## src/rtl/serial_pattern_tx.sv

```systemverilog
// Serial pattern transmitter: loads a parallel pattern and shifts it out LSB first,
// with repeat passes and a trailing idle gap. Define SERIAL_PATTERN_TX_PARITY_EN for a per-pass parity bit.
module serial_pattern_tx #(
    parameter int WIDTH = 8,
    parameter int LEN_W = 4,
    parameter int REP_W = 4,
    parameter int GAP   = 1
) (
    input  logic             clock,
    input  logic             reset,
    input  logic             load_valid,
    output logic             load_ready,
    input  logic [WIDTH-1:0] load_data,
    input  logic [LEN_W-1:0] load_len,
    input  logic [REP_W-1:0] load_repeat,
    output logic             out,
    output logic             out_valid,
    output logic             busy,
    output logic             done
);

    localparam int GAP_W = (GAP > 1) ? $clog2(GAP) : 1;
    localparam logic [GAP_W-1:0] GAP_LAST = (GAP > 0) ? GAP_W'(GAP - 1) : '0;
    localparam logic [LEN_W-1:0] LEN_MAX  = LEN_W'(WIDTH);

    typedef enum logic [1:0] {
        ST_IDLE  = 2'd0,
        ST_SHIFT = 2'd1,
        ST_GAP   = 2'd2
    } state_t;

    state_t           r_state;
    logic [WIDTH-1:0] r_data;
    logic [WIDTH-1:0] r_shift;
    logic [LEN_W-1:0] r_cnt;
    logic [LEN_W-1:0] r_len_last;
    logic [REP_W-1:0] r_pass;
    logic [GAP_W-1:0] r_gap;
    logic             r_out;
    logic             r_valid;
    logic             r_busy;
    logic             r_done;

    logic [LEN_W-1:0] w_len_eff;
    logic [WIDTH-1:0] w_load_pattern;
    logic             w_accept;
    logic             w_last_data;
    logic             w_pass_end;

`ifdef SERIAL_PATTERN_TX_PARITY_EN
    logic r_par_phase;
    logic w_parity;

    function automatic logic [WIDTH-1:0] len_mask(input logic [LEN_W-1:0] len);
        len_mask = ~({WIDTH{1'b1}} << len);
    endfunction

    function automatic logic even_parity(input logic [WIDTH-1:0] d);
        even_parity = ^d;
    endfunction

    // Stored pattern is pre-masked to L bits, so its reduction XOR is the pass parity
    assign w_parity       = even_parity(r_data);
    assign w_load_pattern = load_data & len_mask(w_len_eff);
    assign w_pass_end     = r_par_phase;
`else
    assign w_load_pattern = load_data;
    assign w_pass_end     = w_last_data;
`endif

    assign load_ready  = (r_state == ST_IDLE) && !reset;
    assign w_accept    = load_valid && load_ready;
    assign w_last_data = (r_cnt == r_len_last);
    assign out         = r_out;
    assign out_valid   = r_valid;
    assign busy        = r_busy;
    assign done        = r_done;

    // Effective pass length: zero or oversize requests fall back to the full width
    always_comb begin
        w_len_eff = load_len;
        if ((load_len == {LEN_W{1'b0}}) || (load_len > LEN_MAX)) begin
            w_len_eff = LEN_MAX;
        end else begin
            w_len_eff = load_len;
        end
    end

    // Transmit FSM with registered serial outputs and completion pulse
    always_ff @(posedge clock) begin
        if (reset) begin
            r_state    <= ST_IDLE;
            r_data     <= '0;
            r_shift    <= '0;
            r_cnt      <= '0;
            r_len_last <= '0;
            r_pass     <= '0;
            r_gap      <= '0;
            r_out      <= 1'b0;
            r_valid    <= 1'b0;
            r_busy     <= 1'b0;
            r_done     <= 1'b0;
`ifdef SERIAL_PATTERN_TX_PARITY_EN
            r_par_phase <= 1'b0;
`endif
        end else begin
            case (r_state)
                ST_IDLE: begin
                    r_done <= 1'b0;
                    if (w_accept) begin
                        r_state    <= ST_SHIFT;
                        r_data     <= w_load_pattern;
                        r_shift    <= {1'b0, w_load_pattern[WIDTH-1:1]};
                        r_out      <= w_load_pattern[0];
                        r_valid    <= 1'b1;
                        r_busy     <= 1'b1;
                        r_cnt      <= '0;
                        r_len_last <= w_len_eff - LEN_W'(1);
                        r_pass     <= load_repeat;
`ifdef SERIAL_PATTERN_TX_PARITY_EN
                        r_par_phase <= 1'b0;
`endif
                    end else begin
                        r_out   <= 1'b0;
                        r_valid <= 1'b0;
                        r_busy  <= 1'b0;
                    end
                end
                ST_SHIFT: begin
                    r_done <= 1'b0;
                    if (w_pass_end) begin
                        if (r_pass != {REP_W{1'b0}}) begin
                            // Next pass starts on the very next cycle, no idle bubble
                            r_pass  <= r_pass - REP_W'(1);
                            r_cnt   <= '0;
                            r_out   <= r_data[0];
                            r_shift <= {1'b0, r_data[WIDTH-1:1]};
`ifdef SERIAL_PATTERN_TX_PARITY_EN
                            r_par_phase <= 1'b0;
`endif
                        end else if (GAP > 0) begin
                            r_state <= ST_GAP;
                            r_gap   <= GAP_LAST;
                            r_out   <= 1'b0;
                            r_valid <= 1'b0;
                        end else begin
                            r_state <= ST_IDLE;
                            r_out   <= 1'b0;
                            r_valid <= 1'b0;
                            r_busy  <= 1'b0;
                            r_done  <= 1'b1;
                        end
                    end else begin
`ifdef SERIAL_PATTERN_TX_PARITY_EN
                        if (w_last_data) begin
                            r_out       <= w_parity;
                            r_par_phase <= 1'b1;
                        end else begin
                            r_out   <= r_shift[0];
                            r_shift <= {1'b0, r_shift[WIDTH-1:1]};
                            r_cnt   <= r_cnt + LEN_W'(1);
                        end
`else
                        r_out   <= r_shift[0];
                        r_shift <= {1'b0, r_shift[WIDTH-1:1]};
                        r_cnt   <= r_cnt + LEN_W'(1);
`endif
                    end
                end
                ST_GAP: begin
                    r_out   <= 1'b0;
                    r_valid <= 1'b0;
                    if (r_gap == {GAP_W{1'b0}}) begin
                        r_state <= ST_IDLE;
                        r_busy  <= 1'b0;
                        r_done  <= 1'b1;
                    end else begin
                        r_gap  <= r_gap - GAP_W'(1);
                        r_done <= 1'b0;
                    end
                end
                default: begin
                    r_state <= ST_IDLE;
                    r_out   <= 1'b0;
                    r_valid <= 1'b0;
                    r_busy  <= 1'b0;
                    r_done  <= 1'b0;
                end
            endcase
        end
    end

endmodule

```

## config.mk

```make
export PLATFORM = asap7
export DESIGN_NAME = serial_pattern_tx
export DESIGN_NICKNAME = d
export VERILOG_FILES = /design/src/rtl/serial_pattern_tx.sv
export SDC_FILE = /design/constraint.sdc
export NUM_CORES = 1
export LEC_CHECK = 0
export BUFFER_PORTS_ARGS = -buffer_cell BUFx2_ASAP7_75t_R
export CAP_MARGIN = 20
export CORE_MARGIN = 3
export CORE_UTILIZATION = 52
export CORNER = TC
export DETAILED_ROUTE_END_ITERATION = 8
export PLACE_DENSITY = 0.85
export SLEW_MARGIN = 10
export SYNTH_ARGS = -nofsm -noshare
export SYNTH_HDL_FRONTEND = slang
export SYNTH_SLANG_ARGS = --single-unit
```

## constraint.sdc

```tcl
# times in ps, capacitances in fF
create_clock -name clock -period 745 [get_ports clock]
set_input_delay 111.75 -clock clock [delete_from_list [all_inputs] [get_ports clock]]
set_output_delay 111.75 -clock clock [all_outputs]
set_load 0.5 [all_outputs]
```

Word-level counts from Yosys, hierarchy flattened. Cells that the tools add are included.

Bits in registers: 35. Input port bits: 19. Output and inout bits: 5.

$add $sub $neg: 4. Order comparisons: 1. Equality and inequality tests: 9. Muxes and demuxes: 31. Bitwise logic cells: 2. Reduce and logical (&&, ||, !) cells: 17.

Operators by type and width (count): 2-to-1 mux 4 bit (7); 2-to-1 mux 8 bit (3); case mux 4 bit (2 select lines) (2); case mux 8 bit (2 select lines) (1); != test 2 bit, second input constant (5); 2-to-1 mux 1 bit (9); 2-to-1 mux 2 bit (4); AND reduction 4 bit (2); subtractor 4 x 1 -> 4 bit, second input constant (2); case mux 1 bit (2 select lines) (3); case mux 2 bit (3 select lines) (1); AND reduction 2 bit (3); AND reduction 3 bit (2); adder 4 x 1 -> 4 bit, second input constant (1); equality test 4 bit (1); > comparator 4 bit, second input constant (1); logical NOT 4 bit (1); nonzero test 2 bit (2); nonzero test 4 bit (1); != test 3 bit, second input constant (1); case mux 1 bit (3 select lines) (1); equality test 2 x 1 -> 1 bit, second input constant (1); equality test 2 bit, second input constant (1); logical AND 1 bit (2); 6 further kinds (7).

Logic depth before layout (Yosys ltp). Gate-level depths: netlist (run 1).

Depth in word-level cells: 5. Depth in mapped cells: 7. Gate-level depth less buffers: 4.

Least setup slack after synthesis (run 1). OpenSTA, ideal clock, no wires.

Path type: input-to-reg. Start: input reset. End: register r_data[7]. Library setup time: 18.0 ps. Data arrival time: 286.7 ps. Slack: 440.3 ps. Cell stages on the path: 7. Path buffers: 3. Path through: BUFx3 INVx2 AND4x1 BUFx2 BUFx2 AO21x1 OA21x2.

Cells in the longest elaborated chain, start to end: 4.

Ends and longest elaborated chain: start: declaration (line 10) `input logic reset,`; logical NOT 1 bit (line 71) `assign load_ready = (r_state == ST_IDLE) && !reset;`; logical AND 1 bit (line 71); logical AND 1 bit (line 72) `assign w_accept = load_valid && load_ready;`; AND reduction 2 bit (no line); end signal: assignment (line 112) `r_data <= w_load_pattern;`; end: declaration (line 33) `logic [WIDTH-1:0] r_data;`.

Parallel ways exist; a longest one is shown, timed or not. A chain may end at the register's enable or synchronous reset.

Final worst setup path (run 1).
Start: input reset. End: output load_ready.

Cells in the longest elaborated chain, start to end: 2.

Ends and longest elaborated chain: logical NOT 1 bit (line 71); logical AND 1 bit (line 71); end: declaration (line 12) `output logic load_ready,`.

Every way passes these cells.

==> results.md, run 1 <==
* Worst r2r path cells at 4
* Stages on worst setup path at 4
* Synth top area share at 0.349
* Cells after Synth at 210
* Crit Path Max Fanout at 25
* GR Overflow Total at 0
* Via-to-Cell Ratio at 7.05
* Finished Layout Cells at 270
* TritonCTS clock tree: done
* Drt wl/cell at roughly 1.8 µm
* First-pass GRT wire length at between 800 and 900 µm
* WP data arrival at approximately 280 ps
* Min-delay worst type: flip-flop to flip-flop
* Overall routed net length at between 400 and 500 µm
* Slowest-stage cell, CP: INVx2
* Root buf cell: BUFx2
* Clock transition at the registers of the reported paths at around 28 ps
* Synthesized net count at roughly 230
* Synth top cells by count: INVx1, DFFHQNx1, AND3x1
* Final Util at 0.595
* Ys Warns at 1
* Leakage at 0.0220 µW
* Overall Power at around 130 µW
* Period utilisation layout at 0.532
* Vias in the first global route at 1666
* Slew HR at 0.507
* Share of cells above drive strength 1 at 0.259
* # port buffers at 23
* Slowest Stage Delay on Critical Path at ~56 ps
* Post-synth ARST share at 0
* Post-CTS sizing at 0
* RSZ-0062 raised after global routing: false
* Cell-internal power at approximately 90 µW
* Main area contributors after synthesis: DFFHQNx1, AOI221x1, OA211x2
* Power per cell area at roughly 4600 mW/mm²
* Setup_tns at 0 ps
* Full die area at roughly 170 µm²
* Post-CTS setup buffers at 0
* Post-Place Worst Slack at between 300 and 400 ps
* CP Capture Type: primary output
* Pre-Repair DR Iteration Count at 4
* Sequential share of power at 0.493
* Layout Nets at 239
* Net Sw Power at 41.6 µW
* R2R setup slack at between 300 and 400 ps
* Post-synthesis sequential area ratio at 0.349
* Core Area at around 48 µm²
* RePlAce Congestion at 0.480
* Status: complete, no violations
* Most used flip-flop cell after synthesis: DFFHQNx1
* Worst Path Class, Setup: input pin to primary output
* Hold path depth at 2
* Worst slew pin tran at roughly 160 ps
* Combinational Power Share at 0.277
* Placed wire-length estimate at 355 µm
* CTS Hold Bufs at 0
* Clk network pwr share at 0.230
* Die Span X at roughly 13 µm
* Row count at 25
* DRC Markers at 0
* Post-route ant nets at 0
* CP Buf/Inv Count at 3
* Cell mode on critical path: BUFx2
* Worst vdd ir at roughly 840 µV
* Largest net degree at the start of global routing at 26
* Clock Skews at about 4.3 ps
* Final Worst Setup Slack at roughly 350 ps
* Vias at ~1900
* Clk buf depth at 2
* Fmax achieved at 2520 MHz
* Critical R2R Capture: r_cnt[1]$_SDFFE_PP0P_
* Yosys top cell by area: DFFHQNx1
* HP Start: r_data[6]$_SDFFE_PP0P_
* Delay-heaviest family, CP: buffers and inverters
* ANT cells at 0
* Initial Utilization at 0.556
* Switching Fraction at 0.316
* Gr usage total at 0.0348
* Die Y at ~13 µm
* Area growth from synthesis to layout at 7.09%
* TritonCTS Buffers at 5
* Setup-failing EPs final at 0
* # fillers at approximately 240
* Max-slew violations at 0
* Dpl cells at 263
* RR Startpoint: r_state[0]$_SDFFE_PP0P_
* CTS HTree Levels at 2
* Worst Hold End: r_data[6]$_SDFFE_PP0P_
* I/O pins at 24
* CP cell instances: BUFx2 -> INVx2 -> AND3x1 -> BUFx2
* Post-Syn Area at roughly 27 µm²
* Number of synthesized register bits at 32
* # Max-Cap Violations at 0
* Hold Vio Cnt, Final at 0
* Tmin final at 397 ps
* Clock latency on the worst-skew pair at between 50 and 60 ps
* CTS sink cnt at 32
* Synth unique cells at 29
* CP required at roughly 630 ps
* Most numerous cell in the Yosys netlist: INVx1
* Mean Syn Cell Area at between 0.1 and 0.15 µm²
* Iter 0 DRT Violations at 50
* Worst setup SP type: input pin
[flip-flops by register name, summed over array words and instances, names as in the netlist]
signal      cells
out             1
r_data          8
r_len_last      3
r_cnt           4
r_shift         7
busy            1
done            1
r_state         2
r_pass          4
out_valid       1
[placed cells by master, fill, tap and decap left out]
master / count
AOI211x1: 2
OA211x2: 13
INVx2: 2
AND3x1: 17
OR4x1: 4
XOR2x1: 2
AOI221x1: 9
NAND2x1: 3
INVx1: 34
OAI21x1: 11
NOR2x1: 6
AO221x1: 4
XOR2x2: 1
OA21x2: 3
OR2x2: 1
AO32x1: 3
BUFx2: 29
OR5x1: 2
AND2x2: 3
OR3x1: 15
NOR3x1: 1
BUFx10: 1
AOI22x1: 2
XNOR2x2: 4
AND5x1: 1
AO21x1: 8
DFFHQNx1: 32
AND4x1: 7
[power by group through the flow]
stage | registers [µW] | clock network, µW | logic (µW)
2_1_floorplan | 65.0 | 0 | 37.2
3_3_place_gp | 66.8 | 0 | 36.1
3_5_place_dp | 66.9 | 0 | 36.3
4_1_cts | 64.7 | 30.5 | 36.4
5_1_grt | 65.1 | 32.4 | 38.4
6_report | 64.7 | 30.2 | 36.4
[layer usage]
layer | up-vias | routed length (µm) | part of all wire | GRT usage
M3 | 140 | 210 | 0.43 | 0.0549
M1 | 757 | - | - | -
M4 | 20 | 67 | 0.14 | 0.0218
M7 | - | 0 | 0 | 0
M2 | 986 | 190 | 0.39 | 0.0807
M5 | 0 | 23 | 0.047 | 0.0137
M6 | 0 | 0 | 0 | 0
[stage by stage]
step / hold slack (ps) / cell area, µm²
CTS: 62.6 / 28.6
global route: 65.8 / 28.6
finish: 62.2 / 28.6
floorplan: 61.3 / 26.8
global placement: 62.3 / 28.0
detailed placement: 62.5 / 28.0
[logic make-up (layout without fill, tap and decap cells)]
kind of cell / count (synthesis) / after routing / synth area share
AOI/OAI and AO/OA: 55 / 55 / 0.270
buffers and inverters: 56 / 66 / 0.130
and+or+nand+nor: 60 / 60 / 0.208
DFF: 32 / 32 / 0.349
xor gates and xnor gates: 7 / 7 / 0.0431
[how the worst max path moves through the flow]
stage | startpoint | endpoint | slack [ps]
2_1_floorplan | reset | r_data[7]$_SDFFE_PP0P_ | 440
3_3_place_gp | reset | out$_SDFF_PP0_ | 331
3_5_place_dp | reset | out$_SDFF_PP0_ | 326
4_1_cts | reset | load_ready | 353
5_1_grt | reset | load_ready | 344
6_report | reset | load_ready | 348
[area by class of cell]
class | count | area (µm²) | area share
multi-input combinational | 122 | 13.9 | 0.487
clock buffer | 7 | 0.642 | 0.0224
sequential | 32 | 9.33 | 0.326
tap | 50 | 1.46 | 0.0509
timing repair buffer | 23 | 1.68 | 0.0585
inverter | 36 | 1.60 | 0.0560
[tightest hold or removal path, stage by stage, from the launching register on]
cell      delay [ps]
DFFHQNx1          54
OR3x1             18
OAI21x1            7
No activity file was read; power rests on OpenSTA's default activity.
==> inputs of run 2 (changes only) <==
Clock period 745 ps to 410 ps, I/O delays scaled along.
==> run 2 against run 1 <==
  * Combinational power up 91%
  * Global-route usage rose by 0.21 points
  * Die area did not move
==> results.md, run 2 (synthesis results as in run 1) <==
* Status: complete, no violations
* CTS sink cnt at 32 (unchanged)
* GR Overflow Total at 0 (unchanged)
* Largest net degree at the start of global routing at 21 (-19%)
* Worst Path Class, Setup: flip-flop to flip-flop
* Post-Place Worst Slack at 95.7 ps (-231 ps)
* Power per cell area at 8730 mW/mm² (+90%)
* Finished Layout Cells at 276 (+2.2%)
* Clock latency on the worst-skew pair at 52 ps (+2 ps)
* Top flop regs: r_data: 8 flops, r_shift: 7 flops
* Overall routed net length at 521 µm (+5.9%)
* # fillers at 255 (+5.4%)
* Post-route ant nets at 0 (unchanged)
* TritonCTS Buffers at 5 (unchanged)
* Post-CTS setup buffers at 0 (unchanged)
* Gr usage total at 0.0368 (+0.00207)
* ANT cells at 0 (unchanged)
* Core Area at 48.1 µm² (unchanged)
* Slew HR at 0.558 (+0.0512)
* Final Worst Setup Slack at 100 ps (-248 ps)
* Vias at 1899 (-0.21%)
* Most flops, register: r_data
* TritonCTS clock tree: done
* DRC Markers at 0 (unchanged)
* Die Y at 13.2 µm (unchanged)
* Hold path depth at 3 (+1)
* Clock transition at the registers of the reported paths at 33 ps (+4 ps)
* Share of cells above drive strength 1 at 0.279 (+0.0197)
* Tmin final at just over 300 ps
* Critical R2R Capture: out_valid$_SDFFE_PP0P_
* Leakage at 0.0231 µW (+4.9%)
* Pre-Repair DR Iteration Count at 3 (-1)
* Full die area at 174 µm² (unchanged)
* Row count at 25 (unchanged)
* Dpl cells at 268 (+1.9%)
* R2R setup slack at 100 ps (-272 ps)
* Iter 0 DRT Violations at 47 (-6.0%)
* Hold Vio Cnt, Final at 0 (unchanged)
* I/O pins at 24 (unchanged)
* Initial Utilization at 0.556 (unchanged)
* Layout Nets at 244 (+2.1%)
* Period utilisation layout at 0.756
* Fmax achieved at between 3000 and 4000 MHz
* Vias in the first global route at 1779 (+6.8%)
* Die Span X at 13.2 µm (unchanged)
* Commonest non-fill, non-tap cell in the layout: INVx1
* Worst r2r path cells at 4 (unchanged)
* Via-to-Cell Ratio at 6.88 (-2.4%)
* Placed wire-length estimate at 386 µm (+8.6%)
* WP data arrival at 360 ps (+75 ps)
* CTS HTree Levels at 2 (unchanged)
* Commonest cells after routing, fill and taps aside: INVx1, DFFHQNx1, BUFx2
* Setup-failing EPs final at 0 (unchanged)
* Min-delay worst type: input pin to flip-flop
* CP Capture Type: flip-flop
* Worst Hold End: r_data[1]$_SDFFE_PP0P_
* CTS Hold Bufs at 0 (unchanged)
* Post-CTS sizing at 0 (unchanged)
* Root buf cell: BUFx2
* Setup_tns at 0 ps (unchanged)
* Clk buf depth at 2 (unchanged)
* # Max-Cap Violations at 0 (unchanged)
* RSZ-0062 raised after global routing: false
* Area growth from synthesis to layout at 9.65%
* Largest register FFs at 8 (unchanged)
* Clock Skews at 5.21 ps (+0.891 ps)
* First-pass GRT wire length at 853 µm (+5.4%)
* Hold WS at 27.9 ps (-34.4 ps)
* Drt wl/cell at 1.89 µm (+3.6%)
* RR Startpoint: r_cnt[0]$_SDFFE_PP0P_
* Worst setup SP type: flip-flop
* CP required at 460 ps (-173 ps)
* Worst vdd ir at 1990 µV (+140%)
* RePlAce Congestion at 0.494 (+2.9%)
* HP Start: load_data[1]
* Max-slew violations at 0 (unchanged)
* Crit Path Max Fanout at 10 (-60%)
* # port buffers at 23 (unchanged)
* Worst slew pin tran at 141 ps (-16.4 ps)
## run 2: report_power, final
part           total [µW]  leakage, µW  internal, µW  switching [µW]
clock network        69.8      0.00109          37.1            32.7
logic                69.5       0.0148          31.6            37.9
registers             117      0.00717           108            8.67
## run 2: worst max-delay path by stage
stage,endpoint,slack (ps),start,cells after the start
2_1_floorplan,r_data[7]$_SDFFE_PP0P_,156,reset,7
3_3_place_gp,out$_SDFF_PP0_,101,reset,5
3_5_place_dp,out$_SDFF_PP0_,96,reset,5
4_1_cts,out_valid$_SDFFE_PP0P_,102,r_cnt[0]$_SDFFE_PP0P_,4
5_1_grt,out_valid$_SDFFE_PP0P_,93,r_cnt[0]$_SDFFE_PP0P_,4
6_report,out_valid$_SDFFE_PP0P_,100,r_cnt[0]$_SDFFE_PP0P_,4
## run 2: layer usage
layer | share of wire | routed length [µm] | global-route usage
M7 | 0 | 0 | 0
M6 | 0 | 0 | 0
M5 | 0.056 | 29 | 0.0165
M4 | 0.14 | 72 | 0.0209
M3 | 0.43 | 222 | 0.0624
M2 | 0.38 | 197 | 0.0812
## run 2: worst max-delay path, cell delays in order, from the launching register on
cell and delay, ps:
DFFHQNx1 85, XOR2x1 38, OR4x1 68, AO221x1 65, OA211x2 51
## run 2: area by class of cell
cell class	instances	area, µm²	area share
multi-input cells	122	13.9	0.475
well taps	50	1.46	0.0497
clock buffers	8	0.889	0.0303
inverters	36	1.60	0.0547
repair buffers	28	2.11	0.0721
flip-flops and latches	32	9.33	0.318
## run 2: stage by stage
stage | cell area [µm²] | utilization | total power [µW]
after detailed placement | 28.4 | 0.591 | 190
after CTS | 29.3 | 0.610 | 256
after global routing | 29.3 | 0.610 | 264
after floorplan | 26.8 | - | 186
after global placement | 28.4 | 0.591 | 189
final | 29.3 | 0.610 | 256
==> inputs of run 3 (changes only) <==
Settings changed: PLACE_DENSITY 0.85 to 0.88.
Clock period 410 ps to 280 ps, I/O delays scaled along.
==> run 3 against run 2 <==
  * Clock skew down 0.068 ps
  * Combinational power increased by 60%
  * First-iteration DRC count stayed put
  * Sequential power rose by 44%
  * Largest power group unchanged
  * Hold slack lost 22 ps
  * Cell count is 3.6% higher
  * Sequential share of layout area fell by 1.2 points
  * Final area grew 3.8%
==> results.md, run 3 (synthesis results as in run 1) <==
* Hold Vio Cnt, Final at 0 (unchanged)
* Net Sw Power at 120 µW (+52%)
* # Max-Cap Violations at 0 (unchanged)
* Row count at 25 (unchanged)
* Overall routed net length at 528 µm (+1.3%)
* Slowest-stage cell, CP: DFFHQNx1
* Vias in the first global route at 1858 (+4.4%)
* Clock transition at the registers of the reported paths at 34 ps (+2 ps)
* Post-CTS sizing at 0 (unchanged)
* Commonest cells after routing, fill and taps aside: INVx1, DFFHQNx1, BUFx2
* Iter 0 DRT Violations at 47 (unchanged)
* Clock latency on the worst-skew pair at 53 ps (about the same)
* RSZ-0062 raised after global routing: false
* Switching Fraction at 0.301 (-0.00843)
* Tmin final at 267 ps (-43.4 ps)
* CTS Hold Bufs at 0 (unchanged)
* WP data arrival at 308 ps (-53 ps)
* Overall Power at 399 µW (+56%)
* Full die area at 174 µm² (unchanged)
* Share of cells above drive strength 1 at 0.309 (+0.0306)
* Setup-failing EPs final at 0 (unchanged)
* Slew HR at 0.718 (+0.160)
* I/O pins at 24 (unchanged)
* Top flop regs: r_data: 8 flops, r_shift: 7 flops
* DRC Markers at 0 (unchanged)
* Slowest Stage Delay on Critical Path at 70 ps (-15 ps)
* Combinational Power Share at 0.278 (+0.007)
* Max-slew violations at 0 (unchanged)
* Root buf cell: BUFx2
* Initial Utilization at 0.556 (unchanged)
* GR Overflow Total at 0 (unchanged)
* Die Span X at 13.2 µm (unchanged)
* Largest net degree at the start of global routing at 21 (unchanged)
* Clk network pwr share at 0.302 (+0.029)
* First-pass GRT wire length at 865 µm (+1.4%)
* Sequential share of power at 0.420 (-0.036)
* Commonest non-fill, non-tap cell in the layout: INVx1
* # fillers at 242 (-5.1%)
* CTS HTree Levels at 2 (unchanged)
* Drt wl/cell at 1.85 µm (-2.2%)
* Worst Path Class, Setup: flip-flop to flip-flop
* Area growth from synthesis to layout at 13.8%
* Finished Layout Cells at 286 (+3.6%)
* Post-CTS setup buffers at 0 (unchanged)
* Leakage at 0.0251 µW (+8.6%)
* Min-delay worst type: input pin to flip-flop
* Pre-Repair DR Iteration Count at 4 (+1)
* TritonCTS clock tree: done
* ANT cells at 0 (unchanged)
* Dpl cells at 278 (+3.7%)
* Via-to-Cell Ratio at 6.86 (-0.29%)
* Post-Place Worst Slack at 12.4 ps (-83.3 ps)
* TritonCTS Buffers at 5 (unchanged)
* Final Util at 0.633 (+0.0233)
* Final Worst Setup Slack at 13.3 ps (-86.6 ps)
* Worst slew pin tran at 90.1 ps (-51.3 ps)
* Die Y at 13.2 µm (unchanged)
* CTS sink cnt at 32 (unchanged)
* Layout Nets at 254 (+4.1%)
* Post-route ant nets at 0 (unchanged)
* Fmax achieved at 3750 MHz (+16%)
* Core Area at 48.1 µm² (unchanged)
* CP cell instances: XOR2x2 -> OR4x1 -> BUFx3 -> AOI22x1 -> AO32x1
* Setup_tns at 0 ps (unchanged)
* Crit Path Max Fanout at 20 (+10)
* RePlAce Congestion at 0.496 (+0.34%)
* CP required at 321 ps (-139 ps)
* Most flops, register: r_data
* # port buffers at 23 (unchanged)
* Power per cell area at 13100 mW/mm² (+50%)
* Status: complete, no violations
* Vias at 1962 (+3.3%)
* CP Capture Type: flip-flop
* Clk buf depth at 2 (unchanged)
* Largest register FFs at 8 (unchanged)
* Worst vdd ir at 3720 µV (+87%)
* Cell-internal power at 279 µW (+58%)
* Period utilisation layout at 0.952 (+0.196)
* Worst setup SP type: flip-flop
* Placed wire-length estimate at 398 µm (+3.2%)
* Gr usage total at 0.0373 (+0.000451)
* Clock Skews at 5.14 ps (-0.0675 ps)
==> run 3: cell count changes in the layout (fill, tap and decap cells not counted) <==
cell / change
BUFx4f: -1
INVx3: +1
BUFx24: +1
BUFx6f: +1
BUFx3: +9
BUFx10: -1
==> run 3: per-layer routing <==
layer  up-vias  part of all wire  routed length (µm)  track usage
M7           -                 0                   0            0
M6           0                 0                   0            0
M5           0             0.042                  22       0.0142
M4          16              0.14                  75       0.0216
M3         126              0.45                 238       0.0663
M2        1032              0.36                 192       0.0802
M1         788                 -                   -            -
==> run 3: metrics by stage <==
step                      hold WS (ps)  area (µm²)
after floorplan                   50.4        26.8
after global placement            62.6        29.4
after detailed placement          62.6        29.4
after CTS                         4.90        30.5
after global routing              2.49        30.5
final                             5.49        30.5
==> run 3: worst max-delay path, delay by kind of cell, from the launching register on <==
kind	cells	cell delay, ps
and+or+nand+nor	1	41
DFF	1	70
AOI/OAI and AO/OA	2	71
buffers and inverters	1	36
xor gates and xnor gates	1	35
==> run 3: path summary, 6_finish.rpt <==
kind                                        startpoint  depth (start not counted)                endpoint  slack, ps
worst min-delay path                      load_data[4]                          3  r_data[4]$_SDFFE_PP0P_          5
worst max register to register   r_cnt[2]$_SDFFE_PP0P_                          5  r_pass[2]$_SDFFE_PP0P_         13
worst max-delay path             r_cnt[2]$_SDFFE_PP0P_                          5  r_pass[2]$_SDFFE_PP0P_         13
worst min register to register  r_data[4]$_SDFFE_PP0P_                          2  r_data[4]$_SDFFE_PP0P_         61
==> run 3: power groups by stage <==
stage          clock network (µW)  logic, µW  registers, µW
5_1_grt                       125        116            169
2_1_floorplan                   0       99.0            173
3_3_place_gp                    0        109            173
6_report                      121        111            168
3_5_place_dp                    0        110            174
4_1_cts                       121        111            168
==> run 3: layout make-up <==
class / instances / area, µm² / area share
timing repair buffer: 38 / 3.05 / 0.100
sequential: 32 / 9.33 / 0.306
clock buffer: 7 / 1.01 / 0.0330
multi-input combinational: 122 / 13.9 / 0.458
clock inverter: 1 / 0.0729 / 0.00239
inverter: 36 / 1.60 / 0.0527
tap: 50 / 1.46 / 0.0479
